[config.mk]
export PLATFORM = asap7
export DESIGN_NAME = pwm_led_core
export DESIGN_NICKNAME = d
export VERILOG_FILES = /design/src/rtl/pwm_led_pkg.sv /design/src/rtl/pwm_led_prescaler.sv /design/src/rtl/pwm_led_core.sv
export SDC_FILE = /design/constraint.sdc
export NUM_CORES = 1
export LEC_CHECK = 0
export BUFFER_PORTS_ARGS = -buffer_cell BUFx2_ASAP7_75t_R
export CORE_ASPECT_RATIO = 2
export CORE_UTILIZATION = 25
export CORNER = TC
export CTS_CLUSTER_DIAMETER = 20
export CTS_CLUSTER_SIZE = 25
export DETAILED_ROUTE_END_ITERATION = 16
export GPL_ROUTABILITY_DRIVEN = 0
export GPL_TIMING_DRIVEN = 0
export PLACE_DENSITY_LB_ADDON = 0.1
export SETUP_SLACK_MARGIN = 40.0
export SLEW_MARGIN = 5
export SYNTH_ARGS = -nofsm -noshare
export SYNTH_HDL_FRONTEND = slang
export SYNTH_HIERARCHICAL = 1
export SYNTH_MINIMUM_KEEP_SIZE = 0
export SYNTH_SLANG_ARGS = --single-unit
[constraint.sdc]
# times in ps, capacitances in fF
create_clock -name clk -period 465 [get_ports clk]
set_input_delay 93 -clock clk [delete_from_list [all_inputs] [get_ports clk]]
set_output_delay 93 -clock clk [all_outputs]
set_load 5 [all_outputs]
[src/rtl/pwm_led_pkg.sv]
`default_nettype none
// ============================================================================
// Module   : pwm_led_pkg
// Purpose  : Shared types, default widths and helpers for the LED PWM core.
//            - pwm_state_t        : core FSM states (IDLE, RUN)
//            - c_default_cnt_w    : default duty / period counter width
//            - c_default_prescale_w : default prescale divider width
//            - period_max(width)  : last period counter value (2^width - 2)
// Revision : 1.0 - initial release
// ============================================================================
package pwm_led_pkg;

    typedef enum logic [0:0] {
        IDLE = 1'b0,
        RUN  = 1'b1
    } pwm_state_t;

    localparam int c_default_cnt_w      = 8;
    localparam int c_default_prescale_w = 8;

    // The period counter runs 0..2^width-2, giving 2^width-1 ticks per period
    // so that the all-ones duty value keeps the output permanently active.
    function automatic int period_max(input int width);
        return (1 << width) - 2;
    endfunction

endpackage
`default_nettype wire

[src/rtl/pwm_led_prescaler.sv]
`default_nettype none
// ============================================================================
// Module   : pwm_led_prescaler
// Purpose  : Clock divider producing the PWM tick strobe. Ticks once every
//            prescale_q+1 clk cycles; prescale_q is captured only on load.
// Ports    : clk, rst        - clock, synchronous active-high reset
//            clear           - hold divider at 0 and suppress tick
//            load            - capture prescale_in into prescale_q
//            prescale_in     - requested divider value
//            tick            - one-cycle strobe when divider reaches prescale_q
// Revision : 1.0 - initial release
// ============================================================================
module pwm_led_prescaler
    import pwm_led_pkg::*;
#(
    parameter int PRESCALE_W = c_default_prescale_w
)(
    input  logic                  clk,
    input  logic                  rst,
    input  logic                  clear,
    input  logic                  load,
    input  logic [PRESCALE_W-1:0] prescale_in,
    output logic                  tick
);

    logic [PRESCALE_W-1:0] r_prescale_q;
    logic [PRESCALE_W-1:0] r_ps_cnt;

    assign tick = !clear && (r_ps_cnt == r_prescale_q);

    always_ff @(posedge clk) begin
        if (rst) begin
            r_prescale_q <= '0;
            r_ps_cnt     <= '0;
        end else begin
            if (load) begin
                r_prescale_q <= prescale_in;
            end
            if (clear || tick) begin
                r_ps_cnt <= '0;
            end else begin
                r_ps_cnt <= r_ps_cnt + PRESCALE_W'(1);
            end
        end
    end

endmodule
`default_nettype wire

[src/rtl/pwm_led_core.sv]
`default_nettype none
// ============================================================================
// Module   : pwm_led_core
// Purpose  : Single-channel LED PWM generator with shadowed duty updates.
//            Duty writes arriving while running are held in a pending
//            register and applied only at a period wrap (glitch-free).
// Ports    : clk, rst     - clock, synchronous active-high reset
//            enable       - run PWM (low = idle, output inactive)
//            prescale_in  - tick every prescale_in+1 clk cycles
//            duty_in      - requested duty, duty_valid / duty_ready handshake
//            pwm_out      - registered PWM output (active-low if INVERT)
//            period_tick  - one-cycle pulse the cycle after each period wrap
//            duty_active  - duty value currently applied
// Options  : PWM_LED_FADE_EN - when defined, duty_active steps by one per
//            wrap toward the last accepted duty instead of jumping.
// Revision : 1.0 - initial release
// ============================================================================
module pwm_led_core
    import pwm_led_pkg::*;
#(
    parameter int CNT_W      = c_default_cnt_w,
    parameter int PRESCALE_W = c_default_prescale_w,
    parameter bit INVERT     = 1'b0
)(
    input  logic                  clk,
    input  logic                  rst,
    input  logic                  enable,
    input  logic [PRESCALE_W-1:0] prescale_in,
    input  logic [CNT_W-1:0]      duty_in,
    input  logic                  duty_valid,
    output logic                  duty_ready,
    output logic                  pwm_out,
    output logic                  period_tick,
    output logic [CNT_W-1:0]      duty_active
);

    localparam logic [CNT_W-1:0] c_cnt_max = CNT_W'(period_max(CNT_W));

    pwm_state_t       r_state;
    pwm_state_t       w_state_next;

    logic             w_run;
    logic             w_leave;
    logic             w_tick;
    logic             w_wrap;
    logic             w_xfer;
    logic             w_ps_load;

    logic [CNT_W-1:0] r_cnt;
    logic [CNT_W-1:0] r_pend;
    logic [CNT_W-1:0] r_duty_active;
    logic             r_pend_full;
    logic             r_pwm;
    logic             r_period_tick;

    // ------------------------------------------------------------------
    // FSM
    // ------------------------------------------------------------------
    always_ff @(posedge clk) begin
        if (rst) begin
            r_state <= IDLE;
        end else begin
            r_state <= w_state_next;
        end
    end

    always_comb begin
        w_state_next = r_state;
        case (r_state)
            IDLE:    if (enable)  w_state_next = RUN;
            RUN:     if (!enable) w_state_next = IDLE;
            default: w_state_next = IDLE;
        endcase
    end

    // Counting happens only while in RUN with enable still high; the cycle
    // enable drops already clears the counters.
    assign w_run     = (r_state == RUN) && enable;
    assign w_leave   = (r_state == RUN) && !enable;
    assign w_wrap    = w_tick && (r_cnt == c_cnt_max);
    assign w_xfer    = duty_valid && !r_pend_full;
    assign w_ps_load = (r_state == IDLE) || w_wrap;

    // ------------------------------------------------------------------
    // Prescaler
    // ------------------------------------------------------------------
    pwm_led_prescaler #(
        .PRESCALE_W (PRESCALE_W)
    ) u_prescaler (
        .clk         (clk),
        .rst         (rst),
        .clear       (!w_run),
        .load        (w_ps_load),
        .prescale_in (prescale_in),
        .tick        (w_tick)
    );

    // ------------------------------------------------------------------
    // Period counter and period_tick
    // ------------------------------------------------------------------
    always_ff @(posedge clk) begin
        if (rst) begin
            r_cnt         <= '0;
            r_period_tick <= 1'b0;
        end else begin
            r_period_tick <= w_wrap;
            if (!w_run || w_wrap) begin
                r_cnt <= '0;
            end else if (w_tick) begin
                r_cnt <= r_cnt + CNT_W'(1);
            end
        end
    end

    // ------------------------------------------------------------------
    // Registered PWM output
    // ------------------------------------------------------------------
    always_ff @(posedge clk) begin
        if (rst) begin
            r_pwm <= INVERT;
        end else if (!w_run) begin
            r_pwm <= INVERT;
        end else begin
            r_pwm <= (r_cnt < r_duty_active) ^ INVERT;
        end
    end

    // ------------------------------------------------------------------
    // Duty handshake and shadow register
    // ------------------------------------------------------------------
`ifdef PWM_LED_FADE_EN
    logic [CNT_W-1:0] w_fade_step;

    always_comb begin
        w_fade_step = r_duty_active;
        if (r_duty_active < r_pend) begin
            w_fade_step = r_duty_active + CNT_W'(1);
        end else if (r_duty_active > r_pend) begin
            w_fade_step = r_duty_active - CNT_W'(1);
        end
    end
`endif

    // A transfer and a pending value never coexist: duty_ready is the
    // inverse of r_pend_full, so w_xfer implies the pending slot is empty.
    always_ff @(posedge clk) begin
        if (rst) begin
            r_duty_active <= '0;
            r_pend        <= '0;
            r_pend_full   <= 1'b0;
        end else if ((r_state == IDLE) || w_leave) begin
            if (w_xfer) begin
                r_duty_active <= duty_in;
            end else if (r_pend_full) begin
                r_duty_active <= r_pend;
                r_pend_full   <= 1'b0;
            end
        end else begin
            if (w_xfer) begin
                r_pend      <= duty_in;
                r_pend_full <= 1'b1;
            end
            // Uses the registered pend flag, so a value accepted on the
            // wrap cycle itself waits for the following wrap.
            if (w_wrap && r_pend_full) begin
`ifdef PWM_LED_FADE_EN
                r_duty_active <= w_fade_step;
                r_pend_full   <= (w_fade_step != r_pend);
`else
                r_duty_active <= r_pend;
                r_pend_full   <= 1'b0;
`endif
            end
        end
    end

    assign duty_ready  = !r_pend_full;
    assign pwm_out     = r_pwm;
    assign period_tick = r_period_tick;
    assign duty_active = r_duty_active;

endmodule
`default_nettype wire

==> flow_summary.json, run 1 <==
{
  "finalInstanceArea_um2": 38.8,
  "area_delta_synth_final_pct": 23.1,
  "worstHoldPathCells": 2,
  "leakage_uw": 0.0339,
  "setup_slack_ps": 59.0,
  "power_frac_clock": 0.341,
  "final_util": 0.314,
  "avgRoutedWirePerCell_um": 1.67,
  "ios": 31,
  "crit_path_end_kind": "register",
  "synth_area_um2": 31.5,
  "critPathKind": "reg -> reg",
  "crit_cells": 12,
  "final_cell_mix": "DFFHQNx1, BUFx2, NAND2x1",
  "ir_drop_mv": 1.49,
  "holdBufCountCts": 0,
  "dp.cells": 378,
  "yosys_register_bits": 44,
  "synth.avg_cell_area_um2": 0.136,
  "cap_violations": 0,
  "firstDrtPassIters": 2,
  "netSwitchingFraction": 0.253,
  "root_buffer": "BUFx4",
  "clockBufferDepth": 2,
  "h-tree-depth": 2,
  "start_util": 0.255,
  "drv_slew": 0,
  "instances_no_fill": 393,
  "yosysSeqAreaShare": 0.407,
  "grt_use_total": 0.0478,
  "hp-start": "rst",
  "rows": 58,
  "synth_warnings": 33,
  "grt_pass1_wl_mm": 1.04,
  "fin_crit_ps": 406,
  "final_common_cell": "DFFHQNx1",
  "p_switching_uw": 59.4,
  "drive_gt1_frac": 0.477,
  "seq_power_share": 0.506,
  "synthCells": 232,
  "rsz0062_at_grt": "no",
  "cp.required_ps": 513,
  "vias_per_cell": 5.24,
  "die_h_um": 17.9,
  "design.core.area_um2": 123,
  "fmax_mhz": 2460,
  "grt_overflow": 0,
  "slowest_stage": "OR5x2",
  "dr_wl_m4_um": 31,
  "critPathTopFamily": "simple AND/OR/NAND/NOR gates",
  "status": "completed",
  "via_count": 2060,
  "slew_headroom": 0.736,
  "grt_max_degree": 14,
  "setup_violations": 0,
  "drt_iter0_drc": 22,
  "dieArea_um2": 178,
  "portBuffers": 30,
  "hold_end": "period_tick$_SDFF_PP0_",
  "cts_tree": "done",
  "power_density_nw_per_um2": 6050,
  "worst_r2r_path_depth": 12,
  "start_kind": "register",
  "slowest_delay_ps": 70,
  "dp_slack_ps": 22.3,
  "hold_class": "in -> reg",
  "finClkSkew_ps": 3.50,
  "cts_made_buffers": 5,
  "r2r_slack_ps": 59,
  "cpMostUsedCell": "NAND2x1",
  "finalHoldViolations": 0,
  "worst_ep_arrival_time_ps": 454,
  "dpl-instance-area_um2": 37.1,
  "nets": 296,
  "drc": 0,
  "rr_startpoint": "u_prescaler/r_ps_cnt[6]$_SDFF_PP0_",
  "p_int_uw": 175,
  "fin_tns_setup_ps": 0,
  "critPathMaxFanout": 10,
  "wl_m2_um": 220,
  "r2r-end": "u_prescaler/r_prescale_q[7]$_SDFFE_PP0P_",
  "synth.distinct_cells": 27,
  "crit_buf_inv": 3,
  "post-route-period-util": 0.873,
  "cp_cell_sequence": "XOR2x2 -> OR4x1 -> BUFx2 -> NOR3x1 -> NAND2x1 -> OR5x2 -> NAND2x1 -> BUFx3 -> BUFx4f -> NAND2x1 -> OA21x2 -> NOR2x1",
  "pwr-share-comb": 0.153,
  "antenna_cells": 0,
  "cts_sinks": 44,
  "syn-num-nets": 252,
  "die_w_um": 9.94,
  "wl_um": 657,
  "first_global_vias": 2168,
  "wl_m3_um": 381,
  "clk_pin_slew_ps": 26,
  "clk_latency_ps": 58,
  "ant_nets": 0,
  "hpwl_um": 520,
  "tightest_slew_ps": 84.6
}
## state kept, by name (all words and copies together), names as in the netlist, 8 cells and up
register / flops
r_cnt: 8
u_prescaler/r_prescale_q: 8
u_prescaler/r_ps_cnt: 8
duty_active: 8
r_pend: 8
## worst max-delay path by stage
stage,startpoint,to,slack [ps]
5_1_grt,u_prescaler/r_ps_cnt[0]$_SDFF_PP0_,u_prescaler/r_prescale_q[7]$_SDFFE_PP0P_,40
3_5_place_dp,u_prescaler/r_ps_cnt[5]$_SDFF_PP0_,u_prescaler/r_prescale_q[7]$_SDFFE_PP0P_,22
3_3_place_gp,u_prescaler/r_ps_cnt[5]$_SDFF_PP0_,u_prescaler/r_prescale_q[7]$_SDFFE_PP0P_,22
6_report,u_prescaler/r_ps_cnt[6]$_SDFF_PP0_,u_prescaler/r_prescale_q[7]$_SDFFE_PP0P_,59
4_1_cts,u_prescaler/r_ps_cnt[7]$_SDFF_PP0_,u_prescaler/r_prescale_q[7]$_SDFFE_PP0P_,40
2_1_floorplan,u_prescaler/r_ps_cnt[5]$_SDFF_PP0_,u_prescaler/r_prescale_q[7]$_SDFFE_PP0P_,62
## cell type report
cell class | instances | area, um^2
clock buffer | 8 | 1.04
buffer | 10 | 0.962
multi-input combinational | 159 | 16.9
fill | 586 | 84.7
tap | 116 | 3.38
timing repair buffer | 37 | 2.80
inverter | 19 | 0.831
sequential | 44 | 12.8
## cell usage after synthesis
library cell	number	area, um^2
AO21x1	1	0.0875
XNOR2x2	4	0.642
BUFx3	2	0.175
OR5x2	1	0.131
AO221x1	1	0.146
AOI22x1	1	0.146
OR3x1	4	0.350
MAJx2	2	0.262
OA22x2	1	0.146
OR4x1	6	0.612
NOR3x1	1	0.160
OAI22x1	1	0.146
NOR2x1	18	1.57
OA211x2	24	2.80
OA21x2	21	2.14
AND3x1	8	0.700
INVx1	19	0.831
DFFHQNx1	44	12.8
AND2x2	8	0.700
OR5x1	2	0.233
BUFx6f	2	0.292
OAI21x1	6	0.700
XOR2x2	13	2.08
BUFx2	6	0.437
AND4x1	1	0.102
NAND2x1	33	2.89
OR2x2	2	0.175
## power by group through the flow
stage	sequential (uW)	clock, uW	combinational [uW]
floorplan	123	0	27.9
global placement	123	0	36.0
detailed placement	123	0	36.1
CTS	119	82.9	36.3
global route	119	85.4	38.2
finish	119	79.9	36.0
## layer usage
metal | track usage | part of all wire
M2 | 0.0746 | 0.33
M3 | 0.119 | 0.58
M4 | 0.0163 | 0.047
M5 | 0.0189 | 0.037
M6 | 0 | 0
M7 | 0 | 0
## worst register-to-register path: stages, from the launching register on
cell	delay, ps
DFFHQNx1	68
XOR2x2	36
OR4x1	32
BUFx2	31
NOR3x1	28
NAND2x1	14
OR5x2	70
NAND2x1	18
BUFx3	29
BUFx4f	30
NAND2x1	12
OA21x2	19
NOR2x1	10
## what timing repair did
item	CTS	global route
gates resized for setup	2	2
pin swaps	0	1
setup buffers	5	2
endpoints found under the setup margin	10	10
## per-stage QoR
stage | power, uW | hold slack [ps]
floorplan | 151 | 68.8
detailed placement | 160 | 72.6
global placement | 159 | 72.7
CTS | 238 | 43.8
finish | 234 | 45.9
global route | 243 | 42.2
## logic make-up (layout without fill, tap and decap cells)
group / Yosys count / in the layout / synth area share
flops: 44 / 44 / 0.407
buf+inv: 29 / 74 / 0.0551
fa+ha+maj: 2 / 2 / 0.00833
simple gates: 84 / 84 / 0.242
compound gates: 56 / 56 / 0.200
xor+xnor: 17 / 17 / 0.0866
No activity file was read; power rests on OpenSTA's default activity.
==> run 2, diff against run 1 <==
ABC_AREA = 1   (was not set)
==> run 2 against run 1 <==
Register-to-register slack better by 27 ps. Critical endpoint is now u_prescaler/r_prescale_q[6]$_SDFFE_PP0P_. Non-clock buffer count decreased by 12. Synthesized cell count up 15%. Combinational power shrank 6.9%. Setup slack gained 27 ps. Largest power group unchanged. Highest routed layer unchanged. Wire length grew 1.2%. Final area grew 8.9%.
==> flow_summary.json, run 2 <==
{
  "drv_slew": 0,
  "nets": 323,
  "die_h_um": 18.8,
  "grt_max_degree": 14,
  "status": "completed",
  "final_common_cell": "NAND2x1",
  "dieArea_um2": 196,
  "dp.cells": 418,
  "report.power.total_uw": 240,
  "cts_sinks": 44,
  "power_density_nw_per_um2": 5680,
  "synth_warnings": 33,
  "wl_um": 665,
  "fmax_mhz": 2640,
  "drt_iter0_drc": 27,
  "cts_made_buffers": 5,
  "synthFlopType": "DFFHQNx1",
  "fin_crit_ps": 379,
  "nFillCells": 673,
  "instances_no_fill": 425,
  "cp.required_ps": 519,
  "clk_latency_ps": 58,
  "yosysMostFrequentCell": "NAND2x1",
  "critPathMaxFanout": 10,
  "design.core.area_um2": 138,
  "start_kind": "register",
  "ios": 31,
  "yosys-top-cells-count": "NAND2x1, DFFHQNx1, NOR2x1",
  "async_flop_share": 0,
  "final_cell_mix": "NAND2x1, DFFHQNx1, NOR2x1",
  "die_w_um": 10.4,
  "synth.area.top_cells": "DFFHQNx1, NAND2x1, NOR2x1, OAI21x1, XOR2x2",
  "avgRoutedWirePerCell_um": 1.56,
  "antenna_cells": 0,
  "synth.distinct_cells": 31,
  "synthCells": 266,
  "dr_wl_m4_um": 28,
  "leakage_uw": 0.0338,
  "ir_drop_mv": 1.30,
  "area_delta_synth_final_pct": 19.5,
  "vias_per_cell": 5.05,
  "drive_gt1_frac": 0.323,
  "hold_class": "in -> reg",
  "top_layer_used": "M5",
  "setup_violations": 0,
  "syn-num-nets": 286,
  "yosysSeqAreaShare": 0.363,
  "grt_use_total": 0.0439,
  "finClkSkew_ps": 3.55,
  "grt_pass1_wl_mm": 1.07,
  "crit_path_end_kind": "register",
  "clockBufferDepth": 2,
  "grt_overflow": 0,
  "cap_violations": 0,
  "firstDrtPassIters": 2,
  "cts_resized": 0,
  "slew_headroom": 0.673,
  "first_global_vias": 2141,
  "rsz0062_at_grt": "no",
  "yosysTopAreaCell": "DFFHQNx1",
  "drc": 0,
  "start_util": 0.256,
  "wl_m3_um": 370,
  "rows": 61,
  "holdBufCountCts": 0,
  "h-tree-depth": 2,
  "synth_area_um2": 35.3,
  "finalHoldViolations": 0,
  "post-route-period-util": 0.816,
  "clk_pin_slew_ps": 27,
  "cts_tree": "done",
  "cts_setup_buffers": 0,
  "via_count": 2145,
  "synth.avg_cell_area_um2": 0.133,
  "post-synth-top-area-fraction": 0.363,
  "portBuffers": 30,
  "critPathKind": "reg -> reg",
  "hpwl_um": 545,
  "wl_m2_um": 242,
  "worst_ep_arrival_time_ps": 433,
  "yosys_register_bits": 44,
  "root_buffer": "BUFx4",
  "tightest_slew_ps": 105,
  "ant_nets": 0,
  "fin_tns_setup_ps": 0
}
==> run 2: changes by cell type after synthesis, sizes merged, moves of 5 or more <==
cell,previous run,this run
AND3,8,3
AOI21,0,11
BUF,10,5
INV,19,32
NAND2,33,52
NOR2,18,39
NOR3,1,8
OA21,21,1
OA211,24,17
OAI21,6,21
OR4,6,1
==> run 2: power by group <==
part	switching [uW]	internal, uW
logic	19.0	14.5
registers	2.88	115
clock network	38.2	49.9
==> run 2: worst paths after layout <==
path | startpoint | endpoint | slack [ps] | cells after the start
setup reg to reg | u_prescaler/r_ps_cnt[0]$_SDFF_PP0_ | u_prescaler/r_prescale_q[6]$_SDFFE_PP0P_ | 86 | 11
hold / removal | enable | r_state$_SDFF_PP0_ | 56 | 3
hold reg to reg | r_pend[6]$_SDFFE_PP0P_ | duty_active[6]$_SDFFE_PP0P_ | 67 | 3
setup / recovery | u_prescaler/r_ps_cnt[0]$_SDFF_PP0_ | u_prescaler/r_prescale_q[6]$_SDFFE_PP0P_ | 86 | 11
==> run 2: logic make-up after synthesis <==
family / after synthesis / synth area share
AND/OR/NAND/NOR: 114 / 0.321
AO/OA/AOI/OAI: 55 / 0.182
flip-flops: 44 / 0.363
buffers and inverters: 37 / 0.0615
XOR/XNOR: 16 / 0.0726
==> run 2: final cells by class <==
class / instances / area, um^2 / share of cell area
well taps: 122 / 3.56 / 0.0842
clock buffers: 7 / 1.15 / 0.0273
multi-input cells: 185 / 20.3 / 0.482
flip-flops and latches: 44 / 12.8 / 0.304
inverters: 32 / 1.52 / 0.0359
repair buffers: 30 / 2.19 / 0.0518
plain buffers: 5 / 0.656 / 0.0155
==> run 2: per-stage QoR <==
step / cell area [um^2] / hold WS [ps] / utilization / setup WS (ps)
after detailed placement: 41.1 / 71.4 / 0.298 / 86.5
after CTS: 42.2 / 54.4 / 0.306 / 82.2
after floorplan: 35.3 / 68.1 / - / 120
after global routing: 42.2 / 54.7 / 0.306 / 68.6
final: 42.2 / 56.3 / 0.306 / 85.7
after global placement: 41.1 / 71.2 / 0.298 / 86.5
==> run 2: layer usage <==
| layer | global-route usage | up-vias |
|---|---|---|
| M1 | - | 926 |
| M2 | 0.0833 | 1147 |
| M3 | 0.0969 | 55 |
| M4 | 0.0129 | 17 |
| M5 | 0.0190 | 0 |
| M6 | 0 | 0 |
| M7 | 0 | - |
==> run 2: critical path, cell delays in order (launching register included) <==
cell	delay, ps
DFFHQNx1	74
XOR2x2	45
NOR2x1	16
NAND2x2	19
NOR3x1	20
AND2x2	31
NAND3x2	20
OAI21x1	13
INVx1	37
BUFx2	47
NAND2x1	12
OA211x2	36
==> run 3, diff against run 2 <==
clock period = 337 ps   (was 465 ps; I/O delays follow)
==> run 3 against run 2 <==
Flip-flop and latch count unchanged. Final cell count is 6.4% higher. Via count grew 5.8%. Hold slack lost 27 ps. Sequential share of layout area decreased by 2.0 points. Critical path depth unchanged. Largest power group unchanged. Largest cell class unchanged. Wire length increased by 4.5%. Final area rose by 7.0%. Fmax is 24% higher. First-iteration DRC count fell by 30%. Setup slack got worse by 55 ps. Highest routed layer unchanged.
==> flow_summary.json, run 3 (synthesis gave the netlist of run 2 again) <==
{
  "status": "completed",
  "nFillCells": 704,
  "design.core.area_um2": 138,
  "drv_slew": 0,
  "first_global_vias": 2303,
  "h-tree-depth": 2,
  "clk_latency_ps": 58,
  "grt_max_degree": 14,
  "whs_ps": 29.7,
  "finalHoldViolations": 0,
  "rsz0062_at_grt": "yes",
  "clockBufferDepth": 2,
  "wl_um": 695,
  "cap_violations": 0,
  "report.power.total_uw": 300,
  "firstDrtPassIters": 2,
  "crit_path_end_kind": "register",
  "post-route-period-util": 0.908,
  "cts_sinks": 44,
  "final_cell_mix": "DFFHQNx1, NAND2x1, NOR2x1",
  "cp.required_ps": 394,
  "fin_tns_setup_ps": 0,
  "final_common_cell": "DFFHQNx1",
  "clk_pin_slew_ps": 26,
  "avgRoutedWirePerCell_um": 1.54,
  "ant_nets": 0,
  "drive_gt1_frac": 0.424,
  "start_util": 0.256,
  "antenna_cells": 0,
  "fmax_mhz": 3270,
  "setup_slack_ps": 31.0,
  "holdBufCountCts": 0,
  "worst_ep_arrival_time_ps": 363,
  "tightest_slew_ps": 105,
  "power_density_nw_per_um2": 6650,
  "hold_class": "in -> reg",
  "setup_violations": 0,
  "critPathKind": "reg -> reg",
  "root_buffer": "BUFx4",
  "fin_crit_ps": 306,
  "die_h_um": 18.8,
  "slew_headroom": 0.672,
  "via_count": 2270,
  "drt_iter0_drc": 19,
  "cts_made_buffers": 5,
  "ios": 31,
  "drc": 0,
  "vias_per_cell": 5.02,
  "grt_use_total": 0.0457,
  "dieArea_um2": 196,
  "grt_pass1_wl_mm": 1.12,
  "start_kind": "register",
  "area_delta_synth_final_pct": 27.8,
  "portBuffers": 30,
  "rows": 61,
  "ir_drop_mv": 1.49,
  "dp_slack_ps": -3.47,
  "finClkSkew_ps": 3.66,
  "grt_overflow": 0,
  "hpwl_um": 548,
  "critPathMaxFanout": 6,
  "final_util": 0.328,
  "leakage_uw": 0.0391,
  "cts_tree": "done",
  "nets": 350,
  "die_w_um": 10.4
}
## run 3: changes by cell type in the layout (fill, tap and decap cells not counted), sizes merged
cell  delta
BUF     +25
INV      +2
## run 3: worst paths after layout
path	from	endpoint	slack (ps)	cells after the start
setup / recovery	u_prescaler/r_ps_cnt[6]$_SDFF_PP0_	u_prescaler/r_prescale_q[0]$_SDFFE_PP0P_	31	11
hold / removal	enable	r_state$_SDFF_PP0_	30	3
setup reg to reg	u_prescaler/r_ps_cnt[6]$_SDFF_PP0_	u_prescaler/r_prescale_q[0]$_SDFFE_PP0P_	31	11
hold reg to reg	r_pend[6]$_SDFFE_PP0P_	duty_active[6]$_SDFFE_PP0P_	67	3
## run 3: critical path: stages (launching register included)
cell and delay [ps]:
DFFHQNx1 60, XOR2x2 38, NOR2x1 13, NAND2x1 20, NOR3x1 25, AND2x2 31, NAND3x2 19, OAI21x1 17
INVx3 14, BUFx6f 22, NAND2x1 9, OA211x2 34
## run 3: power by group
part / switching [uW] / total, uW / internal (uW) / leakage (uW)
sequential: 3.65 / 163 / 159 / 0.00975
combinational: 29.1 / 54.0 / 24.9 / 0.0286
clock: 54.0 / 83.6 / 29.6 / 0.000750
## run 3: what timing repair did
| item | CTS | global route |
|---|---|---|
| gates cloned | 1 | 0 |
| pin swaps | 8 | 10 |
| resized for setup | 12 | 3 |
| setup buffers | 22 | 4 |
| hold endpoints to repair | 0 | 0 |
| endpoints found under the setup margin | 25 | 21 |
## run 3: layer usage
| layer | global-route usage | vias to the layer above | wire length (um) |
|---|---|---|---|
| M7 | 0 | - | 0 |
| M6 | 0 | 0 | 0 |
| M5 | 0.0184 | 0 | 23 |
| M4 | 0.0125 | 18 | 25 |
| M3 | 0.105 | 49 | 393 |
| M2 | 0.0847 | 1224 | 252 |
| M1 | - | 979 | - |
## run 3: final cells by class
class,count,area (um^2),area share
Clock buffer,5,0.510,0.0113
Clock inverter,2,0.146,0.00323
Sequential cell,44,12.8,0.284
Tap cell,122,3.56,0.0787
Timing Repair Buffer,57,4.71,0.104
Multi-Input combinational cell,185,21.1,0.467
Buffer,5,0.729,0.0161
Inverter,32,1.59,0.0352
## run 3: per-stage QoR
stage	cell area, um^2	instances
finish	45.2	452
global route	45.2	452
CTS	44.7	448
detailed placement	41.3	418
global placement	41.3	418
floorplan	35.5	266
